[src/rtl/rv32_data_bus_adapter_pkg.sv]
// Shared types and constants for the RV32 data-bus adapter.
package rv32_bus_pkg;

  // Transaction FSM states.
  typedef enum logic [1:0] {
    IDLE = 2'd0,
    BUSY = 2'd1,
    DONE = 2'd2
  } bus_state_t;

  // External bus widths.
  localparam int RV32_BUS_ADR_W = 30;
  localparam int RV32_BUS_DAT_W = 32;
  localparam int RV32_BUS_SEL_W = 4;

  // Byte selects used for every read: the whole word is fetched.
  localparam logic [RV32_BUS_SEL_W-1:0] RV32_BUS_SEL_WORD = 4'b1111;

  // Byte selects for a request: writes use the lane mask, reads the full word.
  function automatic logic [RV32_BUS_SEL_W-1:0] bus_sel_for(
    input logic                      we,
    input logic [RV32_BUS_SEL_W-1:0] mask
  );
    logic [RV32_BUS_SEL_W-1:0] sel;
    if (we) begin
      sel = mask;
    end else begin
      sel = RV32_BUS_SEL_WORD;
    end
    return sel;
  endfunction

endpackage

[src/rtl/rv32_data_bus_adapter_if.sv]
// Wishbone-style external data bus between the adapter and a bus slave.
interface rv32_data_bus_adapter_if;
  import rv32_bus_pkg::*;

  logic                      bus_cyc_out;
  logic                      bus_we_out;
  logic [RV32_BUS_SEL_W-1:0] bus_sel_out;
  logic [RV32_BUS_ADR_W-1:0] bus_adr_out;
  logic [RV32_BUS_DAT_W-1:0] bus_dat_out;
  logic [RV32_BUS_DAT_W-1:0] bus_dat_in;
  logic                      bus_ack_in;

  // Adapter side: issues the cycle, consumes ack and read data.
  modport master (
    output bus_cyc_out,
    output bus_we_out,
    output bus_sel_out,
    output bus_adr_out,
    output bus_dat_out,
    input  bus_dat_in,
    input  bus_ack_in
  );

  // Slave side: observes the cycle, answers with ack and read data.
  modport slave (
    input  bus_cyc_out,
    input  bus_we_out,
    input  bus_sel_out,
    input  bus_adr_out,
    input  bus_dat_out,
    output bus_dat_in,
    output bus_ack_in
  );

endinterface

[src/rtl/rv32_data_bus_adapter.sv]
// Turns the memory stage's combinational data request into a registered
// cyc/ack bus transaction, stalling the pipeline until it completes or
// times out. Read data is held in a register the memory stage picks up
// on the edge that leaves DONE.
module rv32_data_bus_adapter
  import rv32_bus_pkg::*;
#(
  parameter int TIMEOUT_CYCLES = 255
) (
  input  logic                      clk,
  input  logic                      reset,
  input  logic                      data_read_in,
  input  logic                      data_write_in,
  input  logic [RV32_BUS_SEL_W-1:0] data_write_mask_in,
  input  logic [31:0]               data_address_in,
  input  logic [RV32_BUS_DAT_W-1:0] data_write_value_in,
  output logic [RV32_BUS_DAT_W-1:0] data_read_value_out,
  output logic                      stall_out,
  output logic                      bus_error_out,
  rv32_data_bus_adapter_if.master   bus
);

  // Counter exits at TIMEOUT_CYCLES-1, so it never needs to wrap.
  localparam int CNT_W = $clog2(TIMEOUT_CYCLES + 1);
  localparam logic [CNT_W-1:0] CNT_LAST = CNT_W'(TIMEOUT_CYCLES - 1);

  bus_state_t                state_q, state_d;
  logic [CNT_W-1:0]          cnt_q, cnt_d;
  logic [RV32_BUS_DAT_W-1:0] rdata_q, rdata_d;
  logic [RV32_BUS_ADR_W-1:0] adr_q, adr_d;
  logic                      we_q, we_d;
  logic [RV32_BUS_SEL_W-1:0] sel_q, sel_d;
  logic [RV32_BUS_DAT_W-1:0] dat_q, dat_d;
  logic                      cyc_q, cyc_d;
  logic                      err_q, err_d;
  logic                      req_s;
  logic                      stall_s;

  // Write wins when both strobes are high; that case is illegal upstream.
  assign req_s = data_read_in | data_write_in;

  // Next-state, latch and stall decode for the transaction FSM.
  always_comb begin
    state_d = state_q;
    cnt_d   = cnt_q;
    rdata_d = rdata_q;
    adr_d   = adr_q;
    we_d    = we_q;
    sel_d   = sel_q;
    dat_d   = dat_q;
    err_d   = 1'b0;
    stall_s = 1'b0;
    case (state_q)
      IDLE: begin
        stall_s = req_s;
        if (req_s) begin
          state_d = BUSY;
          adr_d   = data_address_in[31:2];
          we_d    = data_write_in;
          sel_d   = bus_sel_for(data_write_in, data_write_mask_in);
          dat_d   = data_write_value_in;
          cnt_d   = '0;
        end else begin
          state_d = IDLE;
        end
      end
      BUSY: begin
        stall_s = 1'b1;
        if (bus.bus_ack_in) begin
          state_d = DONE;
          if (!we_q) begin
            rdata_d = bus.bus_dat_in;
          end else begin
            rdata_d = rdata_q;
          end
        end else if (cnt_q == CNT_LAST) begin
          // Abandon the cycle: report the error and return zero data.
          state_d = DONE;
          rdata_d = 32'h0000_0000;
          err_d   = 1'b1;
        end else begin
          cnt_d = cnt_q + CNT_W'(1);
        end
      end
      DONE: begin
        stall_s = 1'b0;
        state_d = IDLE;
      end
      default: begin
        stall_s = 1'b0;
        state_d = IDLE;
      end
    endcase
  end

  // cyc is registered from the next state so it is glitch-free on the bus.
  assign cyc_d = (state_d == BUSY);

  // State, counter, latched request and result registers.
  always_ff @(posedge clk) begin
    if (reset) begin
      state_q <= IDLE;
      cnt_q   <= '0;
      rdata_q <= '0;
      adr_q   <= '0;
      we_q    <= 1'b0;
      sel_q   <= '0;
      dat_q   <= '0;
      cyc_q   <= 1'b0;
      err_q   <= 1'b0;
    end else begin
      state_q <= state_d;
      cnt_q   <= cnt_d;
      rdata_q <= rdata_d;
      adr_q   <= adr_d;
      we_q    <= we_d;
      sel_q   <= sel_d;
      dat_q   <= dat_d;
      cyc_q   <= cyc_d;
      err_q   <= err_d;
    end
  end

  assign bus.bus_cyc_out   = cyc_q;
  assign bus.bus_we_out    = we_q;
  assign bus.bus_sel_out   = sel_q;
  assign bus.bus_adr_out   = adr_q;
  assign bus.bus_dat_out   = dat_q;
  assign data_read_value_out = rdata_q;
  assign bus_error_out     = err_q;
  assign stall_out         = stall_s;

endmodule

[src/flat_wrapper.sv]
// flat-port wrapper written by rule: the top's interface ports become plain ports
module rv32_data_bus_adapter_flat import rv32_bus_pkg::*;
#(
  parameter int TIMEOUT_CYCLES = 255
)
  (clk, reset, data_read_in, data_write_in, data_write_mask_in, data_address_in, data_write_value_in, data_read_value_out, stall_out, bus_error_out, bus_bus_cyc_out, bus_bus_we_out, bus_bus_sel_out, bus_bus_adr_out, bus_bus_dat_out, bus_bus_dat_in, bus_bus_ack_in);
  rv32_data_bus_adapter_if bus_i ();
  input  logic clk;
  input  logic reset;
  input  logic data_read_in;
  input  logic data_write_in;
  input  logic [RV32_BUS_SEL_W-1:0] data_write_mask_in;
  input  logic [31:0] data_address_in;
  input  logic [RV32_BUS_DAT_W-1:0] data_write_value_in;
  output logic [RV32_BUS_DAT_W-1:0] data_read_value_out;
  output logic stall_out;
  output logic bus_error_out;
  output wire logic [$bits(bus_i.bus_cyc_out)-1:0] bus_bus_cyc_out;
  output wire logic [$bits(bus_i.bus_we_out)-1:0] bus_bus_we_out;
  output wire logic [$bits(bus_i.bus_sel_out)-1:0] bus_bus_sel_out;
  output wire logic [$bits(bus_i.bus_adr_out)-1:0] bus_bus_adr_out;
  output wire logic [$bits(bus_i.bus_dat_out)-1:0] bus_bus_dat_out;
  input wire logic [$bits(bus_i.bus_dat_in)-1:0] bus_bus_dat_in;
  input wire logic [$bits(bus_i.bus_ack_in)-1:0] bus_bus_ack_in;
  assign bus_bus_cyc_out = bus_i.bus_cyc_out;
  assign bus_bus_we_out = bus_i.bus_we_out;
  assign bus_bus_sel_out = bus_i.bus_sel_out;
  assign bus_bus_adr_out = bus_i.bus_adr_out;
  assign bus_bus_dat_out = bus_i.bus_dat_out;
  assign bus_i.bus_dat_in = bus_bus_dat_in;
  assign bus_i.bus_ack_in = bus_bus_ack_in;
  rv32_data_bus_adapter #(.TIMEOUT_CYCLES(TIMEOUT_CYCLES)) u_core (.clk(clk), .reset(reset), .data_read_in(data_read_in), .data_write_in(data_write_in), .data_write_mask_in(data_write_mask_in), .data_address_in(data_address_in), .data_write_value_in(data_write_value_in), .data_read_value_out(data_read_value_out), .stall_out(stall_out), .bus_error_out(bus_error_out), .bus(bus_i));
endmodule
[config.mk]
export PLATFORM = ihp-sg13g2
export DESIGN_NAME = rv32_data_bus_adapter_flat
export DESIGN_NICKNAME = d
export VERILOG_FILES = /design/src/rtl/rv32_data_bus_adapter_pkg.sv /design/src/rtl/rv32_data_bus_adapter_if.sv /design/src/rtl/rv32_data_bus_adapter.sv /design/src/flat_wrapper.sv
export SDC_FILE = /design/constraint.sdc
export NUM_CORES = 1
export LEC_CHECK = 0
export ABC_AREA = 1
export BUFFER_PORTS_ARGS = -buffer_cell sg13g2_buf_2
export CORE_UTILIZATION = 30
export DETAILED_ROUTE_END_ITERATION = 10
export HOLD_SLACK_MARGIN = 0.02
export PLACE_DENSITY = 0.51
export SYNTH_ARGS = -nofsm -noshare
export SYNTH_HDL_FRONTEND = slang
export SYNTH_SLANG_ARGS = --single-unit
[constraint.sdc]
create_clock -name clk -period 1.25 [get_ports clk]
set_input_delay 0.0625 -clock clk [delete_from_list [all_inputs] [get_ports clk]]
set_output_delay 0.0625 -clock clk [all_outputs]
set_load 0.02 [all_outputs]
==> results of run 1 <==
cells by family after synthesis:
group,after synthesis,share of synthesized area
and+or+nand+nor,189,0.1769
AOI/OAI and AO/OA,141,0.1428
buffers and inverters,126,0.1049
DFF,110,0.5747
other,1,0.0007740
metal layers:
layer / GRT usage / routed length (µm) / vias up
Metal1: - / - / 2688
Metal3: 0.1249 / 11510 / 17
Metal5: 0 / 0 / -
Metal2: 0.1457 / 10820 / 2000
Metal4: 0 / 68 / 0
cells in the final DEF (no fill, tap or decap):
cell	instances
a21oi_1	67
a221oi_1	4
buf_4	7
tiehi	110
buf_1	49
nand2_2	10
o21ai_1	63
inv_4	3
buf_16	16
nor2b_2	12
nor2_1	41
nor3_1	25
nand2_1	48
dlygate4sd3_1	90
nand3_1	10
nand2b_2	1
buf_2	217
dfrbpq_1	110
nor3_2	3
nor2b_1	23
nor4_1	1
buf_8	4
a21oi_2	7
nand2b_1	7
nor2_2	8
inv_1	86
per-stage QoR:
stage	setup TNS [ns]	cells	power (mW)
after floorplan	0	676	5.890
after global placement	0	907	6.381
final	0	1022	9.441
after global routing	-0.01306	1022	9.829
after detailed placement	0	907	6.385
after CTS	0	1018	9.558
registers in the layout, summed over array words and instances (netlist names):
name / count
u_core.cnt_q: 8
u_core.bus.bus_we_out: 1
u_core.bus.bus_adr_out: 30
u_core.state_q: 2
u_core.bus.bus_sel_out: 4
u_core.bus.bus_dat_out: 32
u_core.bus_error_out: 1
u_core.data_read_value_out: 32
where the power goes:
group | switching (mW) | total [mW] | internal (mW)
clock | 0.997 | 2.92 | 1.92
sequential | 0.0927 | 5.22 | 5.13
combinational | 0.693 | 1.30 | 0.610
total | 1.78 | 9.44 | 7.66
area by class of cell:
class	instances	area, µm²	area share
sequential	110	5389	0.3742
tie	110	798.3	0.05544
inverter	87	489.9	0.03402
timing repair buffer	366	3966	0.2754
clock buffer	17	749.3	0.05203
multi-input combinational	330	2997	0.2081
clock inverter	2	10.89	0.0007560
worst paths after layout:
path,startpoint,to,slack (ns),cells after the start
min,data_address_in[22],u_core.bus.bus_adr_out[20]$_SDFFE_PP0P_,0.04,3
max,u_core.cnt_q[2]$_SDFFE_PP0P_,u_core.data_read_value_out[26]$_SDFFE_PP0P_,0.15,10
min reg2reg,u_core.bus.bus_dat_out[27]$_SDFFE_PP0P_,u_core.bus.bus_dat_out[27]$_SDFFE_PP0P_,0.28,2
max reg2reg,u_core.cnt_q[2]$_SDFFE_PP0P_,u_core.data_read_value_out[26]$_SDFFE_PP0P_,0.15,10
what timing repair did:
| item | CTS | global route |
|---|---|---|
| resized for setup | 0 | 7 |
| hold buffers | 90 | 0 |
| setup buffers | 2 | 4 |
| pin swaps | 1 | 1 |
| setup endpoints to repair | 1 | 29 |
| endpoints found under the hold margin | 89 | 0 |
worst max-delay path: cells and delay by family, from the launching register on:
kind / cells / cell delay [ns]
buffers and inverters: 2 / 0.27
flip-flops: 1 / 0.21
AND/OR/NAND/NOR: 8 / 0.52
==> impl_metrics.yaml, run 1 <==
yosys:
  syn-cell-area_um2: 9377
  synth_cell_types: 25
  ys_seq_elements: 110
  post-synth-top-area-fraction: 0.5747
  synth.avg_cell_area_um2: 16.54
  synth_warnings: 1
  synth_common_cells: "110 x dfrbpq_1, 84 x inv_1, 67 x a21oi_1"
  yosysTopAreaCell: "dfrbpq_1"
  ys.flop_type: "dfrbpq_1"
  yosysSeqAreaShare: 0.5747
  synth_area_leaders: "dfrbpq_1 57%, a21oi_1 6.5%, o21ai_1 6.1%"
  netlist_instances: 567
  post-synth-top-count-cell: "dfrbpq_1"
sta:
  drv_fanout: 1
  maxSlewHeadroom: 0.9058
  whs_ns: 0.03653
  final-setup-viol-count: 0
  worst_slew_pin_slew_ns: 0.2362
  skew_ns: 0.002937
  finalCritPeriodShare: 0.8834
  drv_slew: 0
  hold_violations: 0
  fmaxAchievable_mhz: 905.6
  worst_slack_ns: 0.1458
  min_period_ns: 1.104
  rsz0062_at_grt: "true"
floorplan:
  tap_cells: 0
  rows: 46
  die_w_um: 211.8
  core_um2: 30630
  die_y_um: 211.8
  die_area_um2: 44860
  ios: 207
  initial_core_util: 0.3061
drt:
  vias_per_cell: 4.604
  detail-route-antenna-nets: 0
  wl_per_cell_um: 21.91
  num_vias: 4705
  drt_first_pass_iters: 4
  post-route-drc-count: 0
  drt_iter0_drc: 105
  drt-total-wl_um: 22390
setup_path:
  crit_top_cell: "nand2_2"
  critical_path_class: "flip-flop to flip-flop"
  crit_chain: "nand2_2 -> nor2_2 -> nand2_2 -> nand2_2 -> nand3_1 -> buf_2 -> buf_2 -> nand2b_1 -> nand2_1 -> nor2_1"
  critPathMaxFanout: 8
  worstPathRequired_ns: 1.43
  slowest_stage: "dfrbpq_1"
  cp_data_arrival_time_ns: 1.28
  cpPeakStageDelay_ns: 0.21
  crit_path_end_kind: "flip-flop"
  startpoint_type: "flip-flop"
placed_design:
  dpl_cell_area_um2: 12090
  preCtsSetupSlack_ns: 0.02956
  port_buffers: 204
  place_congestion: 0.5423
  hpwl_um: 17520
final_layout:
  final_area_um2: 14400
  diodes: 0
  nNetsFinal: 1127
  final_layout_size_suffix_gt1_frac: 0.2818
  fillers: 1831
  fin_util: 0.4701
  syn_to_final_growth_pct: 53.58
clocking:
  cts_root_buf: "buf_8"
  clk_latency_ns: 0.30
  cts_buffers: 17
  cts_max_level: 4
  clk_path_buf_depth: 2
  cts.sink_count: 110
  cts_tree: "done"
  path_clk_slew_ns: 0.03
run_status:
  violations: "max-fanout violations"
  status: "complete, but fails checks"
global_routing:
  grt_pass1_vias: 5191
  antenna_found_initial: 0
  grt_pass1_wl_um: 34270
  gr-total-overflow: 0
  grt_max_degree: 17
  grt_use_total: 0.06735
pwr:
  powerDensity_nw_per_um2: 655.6
  vdd_drop_max_mv: 6.855
  power_leakage_nw: 1117
run:
  maxCapViolCount: 0
worst_hold_path:
  hold_class: "input pin to flip-flop"
(Power assumes the default switching activity.)
==> run 2: changes to the inputs <==
--- a/config.mk
+++ b/config.mk
@@ -9,6 +9,7 @@
 export BUFFER_PORTS_ARGS = -buffer_cell sg13g2_buf_2
 export CORE_UTILIZATION = 30
 export DETAILED_ROUTE_END_ITERATION = 10
+export GPL_TIMING_DRIVEN = 0
 export HOLD_SLACK_MARGIN = 0.02
 export PLACE_DENSITY = 0.51
 export SYNTH_ARGS = -nofsm -noshare
==> run 2 against run 1 <==
The flow still finishes with violations (max-fanout violations). Hold slack better by 0.0030 ns. Power increased by 1.3%. Cell area up 2.5%. Non-clock buffer count rose by 16. Register-to-register slack lost 0.07 ns. Clock skew about the same. Combinational power rose by 7%. Via count is 3.9% higher.
==> impl_metrics.yaml, run 2 (same netlist as run 1, synthesis figures left out) <==
setup_path:
  crit_path_end_kind: "flip-flop"
  slowest_stage: "dfrbpq_2"
  critical_path_class: "flip-flop to flip-flop"
  startpoint_type: "flip-flop"
  crit_chain: "nand2_2 -> nor2_2 -> nand2_2 -> nand2_2 -> nand3_1 -> buf_4 -> buf_16 -> buf_8 -> buf_16 -> buf_8 -> nor2b_2 -> nor3_2"
  cpPeakStageDelay_ns: 0.20
  critPathMaxFanout: 8
  worstPathRequired_ns: 1.43
  crit_top_cell: "nand2_2"
  cp_data_arrival_time_ns: 1.35
global_routing:
  grt_use_total: 0.07438
  grt_pass1_wl_um: 37150
  gr-total-overflow: 0
  grt_pass1_vias: 5278
  antenna_found_initial: 0
  grt_max_degree: 17
clocking:
  cts_max_level: 4
  cts_tree: "done"
  cts.sink_count: 110
  clk_path_buf_depth: 2
  cts_root_buf: "buf_8"
  path_clk_slew_ns: 0.03
  cts_buffers: 17
  clk_latency_ns: 0.30
run:
  maxCapViolCount: 0
drt:
  num_vias: 4890
  wl_per_cell_um: 24.04
  drt_first_pass_iters: 4
  detail-route-antenna-nets: 0
  drt_iter0_drc: 168
  post-route-drc-count: 0
  drt-total-wl_um: 24950
  vias_per_cell: 4.711
placed_design:
  dp_cells: 915
  hpwl_um: 19170
  place_congestion: 0.5480
  port_buffers: 202
floorplan:
  die_area_um2: 44860
  ios: 207
  die_y_um: 211.8
  core_um2: 30630
  initial_core_util: 0.3061
  rows: 46
  die_w_um: 211.8
  tap_cells: 0
sta:
  min_period_ns: 1.171
  drv_fanout: 1
  drv_slew: 0
  setup_tns_ns: 0
  final-setup-viol-count: 0
  whs_ns: 0.03954
  finalCritPeriodShare: 0.9368
  fmaxAchievable_mhz: 854.0
  maxSlewHeadroom: 0.9090
  hold_violations: 0
  worst_slew_pin_slew_ns: 0.2283
  skew_ns: 0.002519
final_layout:
  stdcell_count: 1038
  syn_to_final_growth_pct: 57.35
  final_common_cell: "buf_2"
  final_layout_size_suffix_gt1_frac: 0.2958
  final_cell_mix: "219 x buf_2, 110 x tiehi, 101 x dfrbpq_1"
  fillers: 1812
  diodes: 0
  nNetsFinal: 1143
pwr:
  p_sw_frac: 0.1941
  combPwrFrac: 0.146
  power.share.sequential: 0.546
  internal-power_mw: 7.703
  p_switching_mw: 1.856
  power_leakage_nw: 1100
  powerDensity_nw_per_um2: 647.9
  clkPwrFrac: 0.308
  vdd_drop_max_mv: 14.34
worst_hold_path:
  hold_class: "input pin to flip-flop"
run_status:
  violations: "max-fanout violations"
  status: "complete, but fails checks"
run 2: cell count changes in the layout (fill, tap and decap cells not counted):
| cell | before | now |
|---|---|---|
| buf_1 | 49 | 50 |
| dfrbpq_1 | 110 | 101 |
| a21oi_1 | 67 | 66 |
| dlygate4sd3_1 | 90 | 96 |
| buf_8 | 4 | 9 |
| buf_16 | 16 | 18 |
| a21oi_2 | 7 | 8 |
| buf_2 | 217 | 219 |
| dfrbpq_2 | 0 | 9 |
run 2: metal layers:
metal	up-vias	routed length, µm	global-route usage
Metal5	-	0	0
Metal4	0	141	0
Metal3	40	11900	0.1237
Metal2	2125	12920	0.1793
Metal1	2725	-	-
run 2: power by group through the flow:
| stage | combinational (mW) | clock (mW) | sequential, mW |
|---|---|---|---|
| after global placement | 1.13 | 0 | 5.25 |
| final | 1.39 | 2.94 | 5.22 |
| after global routing | 1.53 | 3.14 | 5.24 |
| after detailed placement | 1.18 | 0 | 5.26 |
| after CTS | 1.39 | 3.03 | 5.22 |
| after floorplan | 0.479 | 0 | 5.41 |
run 2: path summary, 6_finish.rpt:
kind / start / endpoint / depth (start not counted) / slack (ns)
setup / recovery: u_core.cnt_q[6]$_SDFFE_PP0P_ / u_core.data_read_value_out[29]$_SDFFE_PP0P_ / 12 / 0.08
hold / removal: bus_bus_dat_in[17] / u_core.data_read_value_out[17]$_SDFFE_PP0P_ / 4 / 0.04
setup reg to reg: u_core.cnt_q[6]$_SDFFE_PP0P_ / u_core.data_read_value_out[29]$_SDFFE_PP0P_ / 12 / 0.08
hold reg to reg: u_core.bus.bus_adr_out[21]$_SDFFE_PP0P_ / u_core.bus.bus_adr_out[21]$_SDFFE_PP0P_ / 2 / 0.28
run 2: final cells by class:
cell class / instances / area [µm²] / share of cell area
clock buffer: 17 / 749.3 / 0.05079
inverter: 87 / 489.9 / 0.03320
sequential: 110 / 5405 / 0.3663
buffer: 39 / 493.5 / 0.03345
tie: 110 / 798.3 / 0.05411
timing repair buffer: 343 / 3805 / 0.2579
clock inverter: 2 / 10.89 / 0.0007378
multi-input combinational: 330 / 3003 / 0.2035
run 2: stage by stage:
stage,total power [mW],utilization,instance area (µm²),worst slack [ns]
after global routing,9.913,0.4817,14750,-0.005741
after CTS,9.636,0.4783,14650,0.006568
after global placement,6.385,0.3918,12000,0.1644
after detailed placement,6.442,0.4005,12270,-0.2717
after floorplan,5.890,-,10170,0.2395
final,9.560,0.4817,14750,0.07902
run 2: repair_timing:
action	in CTS	in global routing
setup endpoints to repair	81	84
setup buffers	1	7
hold buffers	96	0
gates resized for setup	18	12
hold endpoints to repair	95	0
pin swaps	1	6
run 2: critical path, delay by kind of cell, from the launching register on:
kind | cells | cell delay, ns
and+or+nand+nor | 7 | 0.43
DFF | 1 | 0.20
buffers and inverters | 5 | 0.42
